**src/rtl/pin_entry_ctrl.sv**
```systemverilog
// pin_entry_ctrl: collects decimal keypad digits into a BCD PIN and strobes it
// into a downstream latch on ENTER, with clear/cancel keys and an inactivity timeout.
module pin_entry_ctrl #(
    parameter int DIGITS  = 4,
    parameter int TIMEOUT = 1000
) (
    input  logic                i_clk,
    input  logic                i_rst,
    input  logic                i_key_valid,
    input  logic [3:0]          i_key_code,
    output logic [4*DIGITS-1:0] o_pin_data,
    output logic                o_latch_en,
    output logic [3:0]          o_digit_count,
    output logic                o_busy,
    output logic                o_entry_err,
    output logic                o_timeout
);
    typedef enum logic [1:0] {S_IDLE, S_ENTRY, S_LOAD} state_t;
    state_t              r_state;
    logic [4*DIGITS-1:0] r_buf, r_pin;
    logic [3:0]          r_cnt;
    logic [15:0]         r_timer;
    logic                r_latch, r_err, r_to, r_busy;
    logic                w_digit, w_key, w_full;

    assign w_digit = i_key_valid && (i_key_code <= 4'd9);
    // codes 0xD-0xF are invisible: they neither act nor restart the timer
    assign w_key   = i_key_valid && (i_key_code <= 4'hC);
    assign w_full  = r_cnt == 4'(DIGITS);

    always_ff @(posedge i_clk) begin
        if (!i_rst) begin
            r_state <= S_IDLE;
            r_buf   <= '0;
            r_pin   <= '0;
            r_cnt   <= '0;
            r_timer <= '0;
            r_latch <= 1'b0;
            r_err   <= 1'b0;
            r_to    <= 1'b0;
            r_busy  <= 1'b0;
        end else begin
            r_latch <= 1'b0;
            r_err   <= 1'b0;
            r_to    <= 1'b0;
            case (r_state)
                S_IDLE: begin
                    if (w_digit) begin
                        r_buf   <= (4*DIGITS)'(i_key_code);
                        r_cnt   <= 4'd1;
                        r_timer <= '0;
                        r_state <= S_ENTRY;
                        r_busy  <= 1'b1;
                    end
                end
                S_ENTRY: begin
                    if (w_key) begin
                        r_timer <= '0;
                        if (w_digit) begin
                            if (w_full) r_err <= 1'b1;
                            else begin
                                r_buf <= (r_buf << 4) | (4*DIGITS)'(i_key_code);
                                r_cnt <= r_cnt + 4'd1;
                            end
                        end else if (i_key_code == 4'hA) begin
                            r_buf <= '0;
                            r_cnt <= '0;
                        end else if (i_key_code == 4'hB) begin
                            if (w_full) begin
                                r_pin   <= r_buf;
                                r_latch <= 1'b1;
                                r_state <= S_LOAD;
                            end else r_err <= 1'b1;
                        end else begin
                            r_buf   <= '0;
                            r_cnt   <= '0;
                            r_state <= S_IDLE;
                            r_busy  <= 1'b0;
                        end
                    end else if (r_timer == 16'(TIMEOUT - 1)) begin
                        r_to    <= 1'b1;
                        r_buf   <= '0;
                        r_cnt   <= '0;
                        r_timer <= '0;
                        r_state <= S_IDLE;
                        r_busy  <= 1'b0;
                    end else r_timer <= r_timer + 16'd1;
                end
                default: begin
                    r_buf   <= '0;
                    r_cnt   <= '0;
                    r_state <= S_IDLE;
                    r_busy  <= 1'b0;
                end
            endcase
        end
    end

    assign o_pin_data    = r_pin;
    assign o_latch_en    = r_latch;
    assign o_digit_count = r_cnt;
    assign o_busy        = r_busy;
    assign o_entry_err   = r_err;
    assign o_timeout     = r_to;
endmodule

```
**config.mk**
```make
export PLATFORM = ihp-sg13g2
export DESIGN_NAME = pin_entry_ctrl
export DESIGN_NICKNAME = d
export VERILOG_FILES = /design/src/rtl/pin_entry_ctrl.sv
export SDC_FILE = /design/constraint.sdc
export NUM_CORES = 1
export LEC_CHECK = 0
export ABC_AREA = 1
export BUFFER_PORTS_ARGS = -buffer_cell sg13g2_buf_2
export CORE_MARGIN = 24
export CORE_UTILIZATION = 25
export DETAILED_ROUTE_END_ITERATION = 7
export SETUP_SLACK_MARGIN = 0.2
export SYNTH_ARGS = -nofsm -noshare
export SYNTH_HDL_FRONTEND = slang
export SYNTH_SLANG_ARGS = --single-unit
```
**constraint.sdc**
```tcl
create_clock -name i_clk -period 1.4 [get_ports i_clk]
set_input_delay 0.14 -clock i_clk [delete_from_list [all_inputs] [get_ports i_clk]]
set_output_delay 0.14 -clock i_clk [all_outputs]
set_load 0.02 [all_outputs]
```
After elaboration in Yosys (flattened, before gate mapping)
Cells that the tools add are included.
{"block": "totals", "out_inout_bits": 24, "inputBits": 7, "wordCells": 86, "reg_bits": 58}
{"block": "classes", "bitwise_logic": 7, "n_reduce_logical": 12, "eq_ne": 13, "n_lt_le_gt_ge": 2, "add_sub_neg": 2, "n_mux": 41}
{"cell": "16-bit 2-to-1 mux", "count": 10}
{"cell": "16-bit case mux with 2 select lines", "count": 2}
{"cell": "4-bit 2-to-1 mux", "count": 7}
{"cell": "16-bit by 1-bit adder with 16-bit output (second input constant)", "count": 1}
{"cell": "16-bit by 10-bit equality test with 1-bit output (second input constant)", "count": 1}
{"cell": "16-bit by 4-bit bitwise OR with 16-bit output", "count": 1}
{"cell": "2-bit 2-to-1 mux", "count": 7}
{"cell": "1-bit 2-to-1 mux", "count": 12}
{"cell": "3-bit inequality test (second input constant)", "count": 4}
{"cell": "5-bit AND reduction", "count": 2}
{"cell": "4-bit equality test (second input constant)", "count": 2}
{"cell": "4-bit less-or-equal comparator (second input constant)", "count": 2}
{"cell": "4-bit inequality test (second input constant)", "count": 2}
{"cell": "4-bit case mux with 2 select lines", "count": 1}
{"cell": "1-bit NOT", "count": 6}
{"cell": "6-bit AND reduction", "count": 1}
{"cell": "6-bit OR reduction", "count": 1}
{"cell": "5-bit inequality test (second input constant)", "count": 1}
{"cell": "4-bit by 1-bit adder with 4-bit output (second input constant)", "count": 1}
{"cell": "4-bit by 3-bit equality test with 1-bit output (second input constant)", "count": 1}
{"cell": "2-bit case mux with 2 select lines", "count": 1}
{"cell": "4-bit AND reduction", "count": 1}
{"cell": "3-bit AND reduction", "count": 1}
{"cell": "3-bit OR reduction", "count": 1}
{"cell": "7 further kinds", "count": 8}

Logic depth before layout (Yosys ltp)
Gate-level depths: netlist of the first run.
{"block": "depth", "depth_word": 7, "depth_mapped": 11, "ltp_nobuf": 11}

Least setup slack after synthesis of the first run
No wires, ideal clock.
{"block": "synth_timing", "path_kind": "flip-flop to flip-flop", "from": "register r_timer[0]", "to": "register r_timer[15]", "stages_incl_launch_ff": 8, "path_buffers": 0, "arrival_ps": 1075, "required_time_ps": 1281, "synth_period_minus_slack_ps": 1194, "setup_slack_ps": 206, "setup_ps": 119, "cell_sequence": "dfrbpq_1 > nand3_1 > nor2_2 > nand4_1 > nor3_2 > nand3_1 > nand2_1 > nor2b_2"}
{"block": "synth_between", "elab_chain_len": 4, "word_cells_on_any_way": 5, "classes_between": "add/sub: 1; eq/ne: 1; mux: 3"}
{"item": "start: declaration", "line": "22", "rtl": "logic [15:0] r_timer;"}
{"item": "start signal: assignment", "line": "87", "rtl": "end else r_timer <= r_timer + 16'd1;"}
{"item": "16-bit by 1-bit adder with 16-bit output / 16-bit by 10-bit equality test with 1-bit output (equally long branches)", "line": "87, 80"}
{"item": "16-bit 2-to-1 mux *", "line": "80", "rtl": "end else if (r_timer == 16'(TIMEOUT - 1)) begin"}
{"item": "16-bit 2-to-1 mux *", "line": "57", "rtl": "if (w_key) begin"}
{"item": "16-bit case mux with 2 select lines *", "line": "46", "rtl": "case (r_state)"}
Mark *: on every way between the ends. The rest lies on a longest branch, timed or not.
A chain may end at the register's enable or synchronous reset.

Worst setup path in the final report of the first run
{"block": "layout_timing", "from": "register r_timer[7]", "to": "register r_buf[2]"}
{"block": "layout_between", "elab_chain_len": 3}
{"item": "16-bit by 10-bit equality test with 1-bit output", "line": "80"}
{"item": "3-bit inequality test (no source line)"}
{"item": "4-bit AND reduction (no source line)"}
{"item": "end signal: assignment", "line": "49", "rtl": "r_buf <= (4*DIGITS)'(i_key_code);"}
{"item": "end signal: assignment", "line": "62", "rtl": "r_buf <= (r_buf << 4) | (4*DIGITS)'(i_key_code);"}
{"item": "end: declaration", "line": "20", "rtl": "logic [4*DIGITS-1:0] r_buf, r_pin;"}
No other way between the ends.

==> flow_metrics.env, run 1 <==
export IMPL_hold_depth=3
export IMPL_wire_per_inst_um=20.1
export IMPL_start_kind="register"
export IMPL_critical_path_class="reg -> reg"
export IMPL_hp_start="i_key_code[3]"
export IMPL_synth_simple_area_share=0.255
export IMPL_comb_power_share=0.060
export IMPL_ys_flop_type="dfrbpq_1"
export IMPL_vias=2456
export IMPL_crit_path_end_kind="register"
export IMPL_grt_pass1_wl_um=15100
export IMPL_slew_violations=0
export IMPL_crit_required_ns=1.56
export IMPL_power_density_nw_per_um2=693
export IMPL_instances_no_fill=489
export IMPL_antenna_left=0
export IMPL_grt_usage=0.0374
export IMPL_ff2ff_setup_slack_ns=0.15
export IMPL_drc=0
export IMPL_tns_ns=0
export IMPL_p_int_uw=4170
export IMPL_clk_latency_ns=0.30
export IMPL_yosysSeqAreaShare=0.560
export IMPL_synth_cells=332
export IMPL_violations="fanout limit"
export IMPL_clock_sinks=58
export IMPL_synth_comb_area_leader="simple AND/OR/NAND/NOR gates"
export IMPL_reg2regPathDepth=12
export IMPL_drt_iter0_drc=104
export IMPL_antenna_found_initial=0
export IMPL_std_cell_rows=37
export IMPL_htree_levels=4
export IMPL_fin_ws_ns=0.147
export IMPL_rr_startpoint="r_timer[7]$_SDFFE_PN0P_"
export IMPL_start_util=0.255
export IMPL_switching_share=0.166
export IMPL_yosys_warnings=1
export IMPL_multi_input_area_um2=2050
export IMPL_r2r_end="r_buf[2]$_SDFFE_PN0P_"
export IMPL_finClkSkew_ns=0.0126
export IMPL_power_uw=5000
export IMPL_ctsHoldBuffers=0
export IMPL_final_hold_viol_count=0
export IMPL_finalSetupViolations=0
export IMPL_fmax_ghz=0.798
export IMPL_layout_drive_gt1_share=0.245
export IMPL_rsz0062_at_grt="yes"
export IMPL_place_gp_congestion=0.495
export IMPL_cts_tree="done"
export IMPL_slew_headroom=0.906
export IMPL_synthMuxAreaShare=0
export IMPL_taps=0
export IMPL_ir_worst_vdd_v=0.0137
export IMPL_p_leak_uw=0.829
export IMPL_synth_compound_area_frac=0.107
export IMPL_die_h_um=190
export IMPL_core_um2=19900
export IMPL_grt_overflow=0
export IMPL_path_clk_slew_ns=0.03
export IMPL_syn_area_um2=5070
export IMPL_synth_seq_cells=58
export IMPL_cts_buffers_inserted=17
export IMPL_ff_latch_area_um2=2850
export IMPL_ioPinCount=31
export IMPL_place_inst=435
export IMPL_synth_cell_types=26
export IMPL_final_nets=492
export IMPL_worstPathArrival_ns=1.41
export IMPL_worstMarginPinSlew_ns=0.236
export IMPL_dp_hpwl_um=7010
export IMPL_drt_wl_total_um=9820
export IMPL_drv_cap=0
export IMPL_place_ws_ns=0.0253
export IMPL_cts_buffer_depth=2
export IMPL_min_to="r_buf[3]$_SDFFE_PN0P_"
export IMPL_hold_path_class="in -> reg"
export IMPL_p_switching_uw=832
export IMPL_status="finished, violations left"
export IMPL_grt_pass1_vias=2438
export IMPL_clkPwrFrac=0.470
export IMPL_insertedDiodeCount=0
export IMPL_avgSynthCellArea_um2=15.3
export IMPL_drv_fanout=1
export IMPL_grt_max_degree=17
export IMPL_n_fill_cell=1291
export IMPL_finalCritPeriodShare=0.895
export IMPL_p_seq_frac=0.470
export IMPL_area_growth_pct=42.3
export IMPL_die_w_um=190
export IMPL_port_buffers=30
export IMPL_firstDrtPassIters=4
export IMPL_synth_xor_area_frac=0.00572
export IMPL_min_period_ns=1.25
export IMPL_die_area_um2=36300
export IMPL_root_buffer="buf_8"
export IMPL_viasPerCell=5.02
export IMPL_critPathMaxFanout=8
stage by stage:
stage               hold WS [ns]  utilization  instance area, µm²
finish                    0.0456        0.363                7220
global route              0.0282        0.363                7220
CTS                       0.0356        0.346                6870
detailed placement         0.280        0.297                5910
global placement           0.276        0.297                5910
floorplan                  0.263            -                5490
layer usage:
layer   global-route usage  up-vias  wire length [µm]
Metal2              0.0952     1037              5580
Metal4             0.00123        0               355
Metal1                   -     1373                 -
Metal3              0.0576       46              3880
Metal5                   0        -                 0
critical path, stage by stage, from the launching register on:
cell	delay, ns
dfrbpq_2	0.18
nand3_1	0.09
nor2_2	0.08
inv_2	0.04
nor3_2	0.07
nand2_2	0.08
a21oi_2	0.12
nand2_2	0.12
buf_8	0.11
inv_8	0.03
buf_8	0.07
nor2_1	0.04
nor3_2	0.08
layout by cell type (no fill, tap or decap):
master / Yosys / final
dfrbpq_2: 0 / 5
a21oi_2: 1 / 7
xor2_1: 1 / 1
nand2_2: 2 / 9
buf_4: 0 / 2
inv_2: 2 / 3
tiehi: 1 / 58
a21oi_1: 36 / 30
nand2_1: 34 / 27
nor4_1: 2 / 1
nor3_1: 27 / 16
nor2b_2: 2 / 6
dfrbpq_1: 58 / 53
inv_4: 0 / 1
buf_1: 8 / 41
nor2_1: 50 / 44
buf_8: 1 / 8
nor4_2: 0 / 1
nand2b_1: 2 / 2
xnor2_1: 1 / 1
inv_8: 0 / 1
nand4_1: 4 / 4
and2_1: 1 / 1
buf_16: 0 / 16
nor2_2: 4 / 10
buf_2: 2 / 38
and3_1: 2 / 2
nor3_2: 2 / 13
nor2b_1: 13 / 9
inv_1: 45 / 48
o21ai_1: 22 / 22
nand3_1: 9 / 9
synth_stat cells, drive strengths merged (2+ instances only):
cell	count	area (µm²)
nor4	2	21.8
inv	47	259
buf	11	99.8
nand2b	2	18.1
dfrbpq	58	2840
nor2	54	406
nor2b	15	143
o21ai	22	200
nor3	29	278
and3	2	25.4
nand2	36	269
a21oi	37	341
nand3	9	81.6
nand4	4	43.5
logic make-up (layout without fill, tap and decap cells):
kind of cell	count (synthesis)	after routing
simple gates	154	154
other cells	1	58
flops	58	58
compound gates	59	59
buf+inv	58	158
xor+xnor	2	2
state kept, by name (all words and copies together), names as in the netlist:
signal,count
o_pin_data,16
o_entry_err,1
o_timeout,1
o_latch_en,1
o_digit_count,4
r_buf,16
r_state,2
r_timer,16
o_busy,1
worst max-delay path by stage:
stage / slack [ns] / end / from
final: 0.15 / r_buf[2]$_SDFFE_PN0P_ / r_timer[7]$_SDFFE_PN0P_
after global routing: 0.005 / o_busy$_SDFFE_PN0P_ / r_timer[6]$_SDFFE_PN0P_
after CTS: 0.18 / o_busy$_SDFFE_PN0P_ / r_timer[6]$_SDFFE_PN0P_
after detailed placement: 0.03 / o_pin_data[0]$_SDFFE_PN0P_ / i_key_code[0]
after global placement: 0.10 / o_pin_data[0]$_SDFFE_PN0P_ / i_key_code[0]
after floorplan: 0.21 / r_timer[15]$_SDFFE_PN0P_ / r_timer[0]$_SDFFE_PN0P_
cell type report:
type,instances,area share
Clock buffer,17,0.104
Clock inverter,6,0.00452
Inverter,47,0.0387
Multi-Input combinational cell,215,0.284
Sequential cell,58,0.395
Tie cell,58,0.0583
Timing Repair Buffer,88,0.116
power by group through the flow:
stage,logic (µW),clock network (µW),registers [µW]
after floorplan,154,0,2360
final,301,2350,2350
after global routing,337,2480,2350
after CTS,252,2400,2350
after global placement,227,0,2360
after detailed placement,231,0,2360
repair_timing:
item,in CTS,in global routing
endpoints found under the setup margin,47,40
cloned,0,0
pin swaps,8,19
setup buffers,11,20
resized for setup,19,41
Power figures use the tool's default switching activity.
==> run 2, diff against run 1 <==
CORE_UTILIZATION = 40   (was 25)
REMOVE_ABC_BUFFERS = 1   (was unset)
SLEW_MARGIN = 0   (was unset)
==> run 2 against run 1 <==
  * The flow still finishes with violations (fanout limit)
  * Maximum frequency is 2.9% higher
  * Final cell count is 3.7% lower
  * Critical path depth is 2 lower
  * Sequential power hardly changed
  * Global-route usage is 1.0 points higher
  * Via count is 5.5% lower
  * Total power is 21% lower
  * Routed wire length is 12% lower
  * Count of clock-buffer cells in the layout stayed put
  * Critical endpoint unchanged
==> flow_metrics.env, run 2 (same netlist as run 1, synthesis figures left out) <==
export IMPL_drt_iter0_drc=74
export IMPL_cts_buffers_inserted=17
export IMPL_max_stage_delay_ns=0.19
export IMPL_start_kind="register"
export IMPL_drc=0
export IMPL_die_h_um=161
export IMPL_port_buffers=30
export IMPL_viasPerCell=4.93
export IMPL_slew_headroom=0.901
export IMPL_finalCritPeriodShare=0.870
export IMPL_clk_latency_ns=0.33
export IMPL_grt_max_degree=17
export IMPL_area_growth_pct=30.9
export IMPL_grt_pass1_vias=2422
export IMPL_finalSetupViolations=0
export IMPL_place_inst=431
export IMPL_slew_violations=0
export IMPL_place_gp_congestion=0.483
export IMPL_hold_path_class="in -> reg"
export IMPL_min_period_ns=1.22
export IMPL_antenna_found_initial=0
export IMPL_power_uw=3960
export IMPL_grt_overflow=0
export IMPL_worstPathArrival_ns=1.41
export IMPL_final_common_cell="tiehi"
export IMPL_cts_tree="done"
export IMPL_die_area_um2=25800
export IMPL_die_w_um=161
export IMPL_critPathMaxFanout=8
export IMPL_worstPathCellList="nand3_1 -> buf_2 -> nor3_2 -> nand2_2 -> a21oi_2 -> nand2_2 -> inv_4 -> buf_8 -> nor2_1 -> nor3_1"
export IMPL_taps=0
export IMPL_critical_path_top_delay_family="simple AND/OR/NAND/NOR gates"
export IMPL_wire_per_inst_um=18.3
export IMPL_violations="fanout limit"
export IMPL_tns_ns=0
export IMPL_fmax_ghz=0.821
export IMPL_start_util=0.412
export IMPL_crit_path_top_delay_cell="dfrbpq_2"
export IMPL_drv_cap=0
export IMPL_p_leak_uw=0.389
export IMPL_vias=2321
export IMPL_worstMarginPinSlew_ns=0.249
export IMPL_instances_no_fill=471
export IMPL_final_nets=474
export IMPL_status="finished, violations left"
export IMPL_path_common_cell="nand2_2"
export IMPL_dp_hpwl_um=6440
export IMPL_crit_path_end_kind="register"
export IMPL_antenna_left=0
export IMPL_final_hold_viol_count=0
export IMPL_root_buffer="buf_4"
export IMPL_crit_required_ns=1.60
export IMPL_insertedDiodeCount=0
export IMPL_layout_common_cells="tiehi (58), dfrbpq_1 (52), inv_1 (49), nor2_1 (39), buf_2 (39)"
export IMPL_grt_usage=0.0475
export IMPL_layout_drive_gt1_share=0.242
export IMPL_crit_buf_inv=3
export IMPL_grt_pass1_wl_um=13900
export IMPL_path_clk_slew_ns=0.03
export IMPL_core_um2=12300
export IMPL_htree_levels=4
export IMPL_ioPinCount=31
export IMPL_std_cell_rows=29
export IMPL_clock_sinks=58
export IMPL_firstDrtPassIters=4
export IMPL_critical_path_class="reg -> reg"
export IMPL_power_density_nw_per_um2=596
export IMPL_rsz0062_at_grt="yes"
export IMPL_drt_wl_total_um=8630
export IMPL_drv_fanout=1
export IMPL_ir_worst_vdd_v=0.0115
export IMPL_finClkSkew_ns=0.00300
export IMPL_cts_buffer_depth=2
[run 2: changes by cell type in the layout (fill, tap and decap cells not counted), sizes merged]
cell         change
buf             -19
dlygate4sd3      +1
[run 2: layout make-up]
class                   instances  area, µm²
repair buffers                 70        651
multi-input cells             215       2020
clock inverters                 6       32.7
inverters                      47        267
flip-flops and latches         58       2850
clock buffers                  17        392
fillers                       693       5670
tie cells                      58        421
[run 2: what timing repair did]
item                                    in CTS  in global routing
resized for setup                           10                 43
hold endpoints to repair                     2                  0
hold buffers                                 1                  0
pin swaps                                    3                 18
cloned                                       0                  0
setup buffers                                3                 13
endpoints found under the setup margin      49                 55
[run 2: worst min-delay path: cells and delay by family]
| family | cells | cell delay [ns] |
|---|---|---|
| buffers and inverters | 1 | 0.07 |
| AOI/OAI and AO/OA | 1 | 0.07 |
| and+or+nand+nor | 1 | 0.04 |
[run 2: worst paths after layout]
check	from	endpoint	slack, ns	cells after the start
worst max-delay path	r_timer[2]$_SDFFE_PN0P_	r_buf[2]$_SDFFE_PN0P_	0.18	10
worst min register to register	o_pin_data[11]$_SDFFE_PN0P_	o_pin_data[11]$_SDFFE_PN0P_	0.29	2
worst min-delay path	i_key_code[0]	r_buf[0]$_SDFFE_PN0P_	0.03	3
worst max register to register	r_timer[2]$_SDFFE_PN0P_	r_buf[2]$_SDFFE_PN0P_	0.18	10
[run 2: through the flow]
step | setup slack (ns) | utilization | instance area (µm²) | hold slack [ns]
detailed placement | 0.0109 | 0.476 | 5860 | 0.280
finish | 0.182 | 0.539 | 6640 | 0.0276
floorplan | 0.00165 | - | 5390 | 0.226
global route | 0.0858 | 0.539 | 6640 | 0.00651
global placement | 0.0361 | 0.476 | 5860 | 0.275
CTS | 0.192 | 0.516 | 6350 | 0.0126
[run 2: metal layers]
metal / global-route usage / wire length (µm) / vias to the layer above
Metal2: 0.123 / 4920 / 965
Metal1: - / - / 1330
Metal4: 0 / 128 / 0
Metal5: 0 / 0 / -
Metal3: 0.0729 / 3580 / 26
[run 2: power breakdown]
part	internal, µW	switching [µW]	total, µW
sequential	2320	28.0	2340
clock	871	473	1350
combinational	111	157	269
total	3300	658	3960
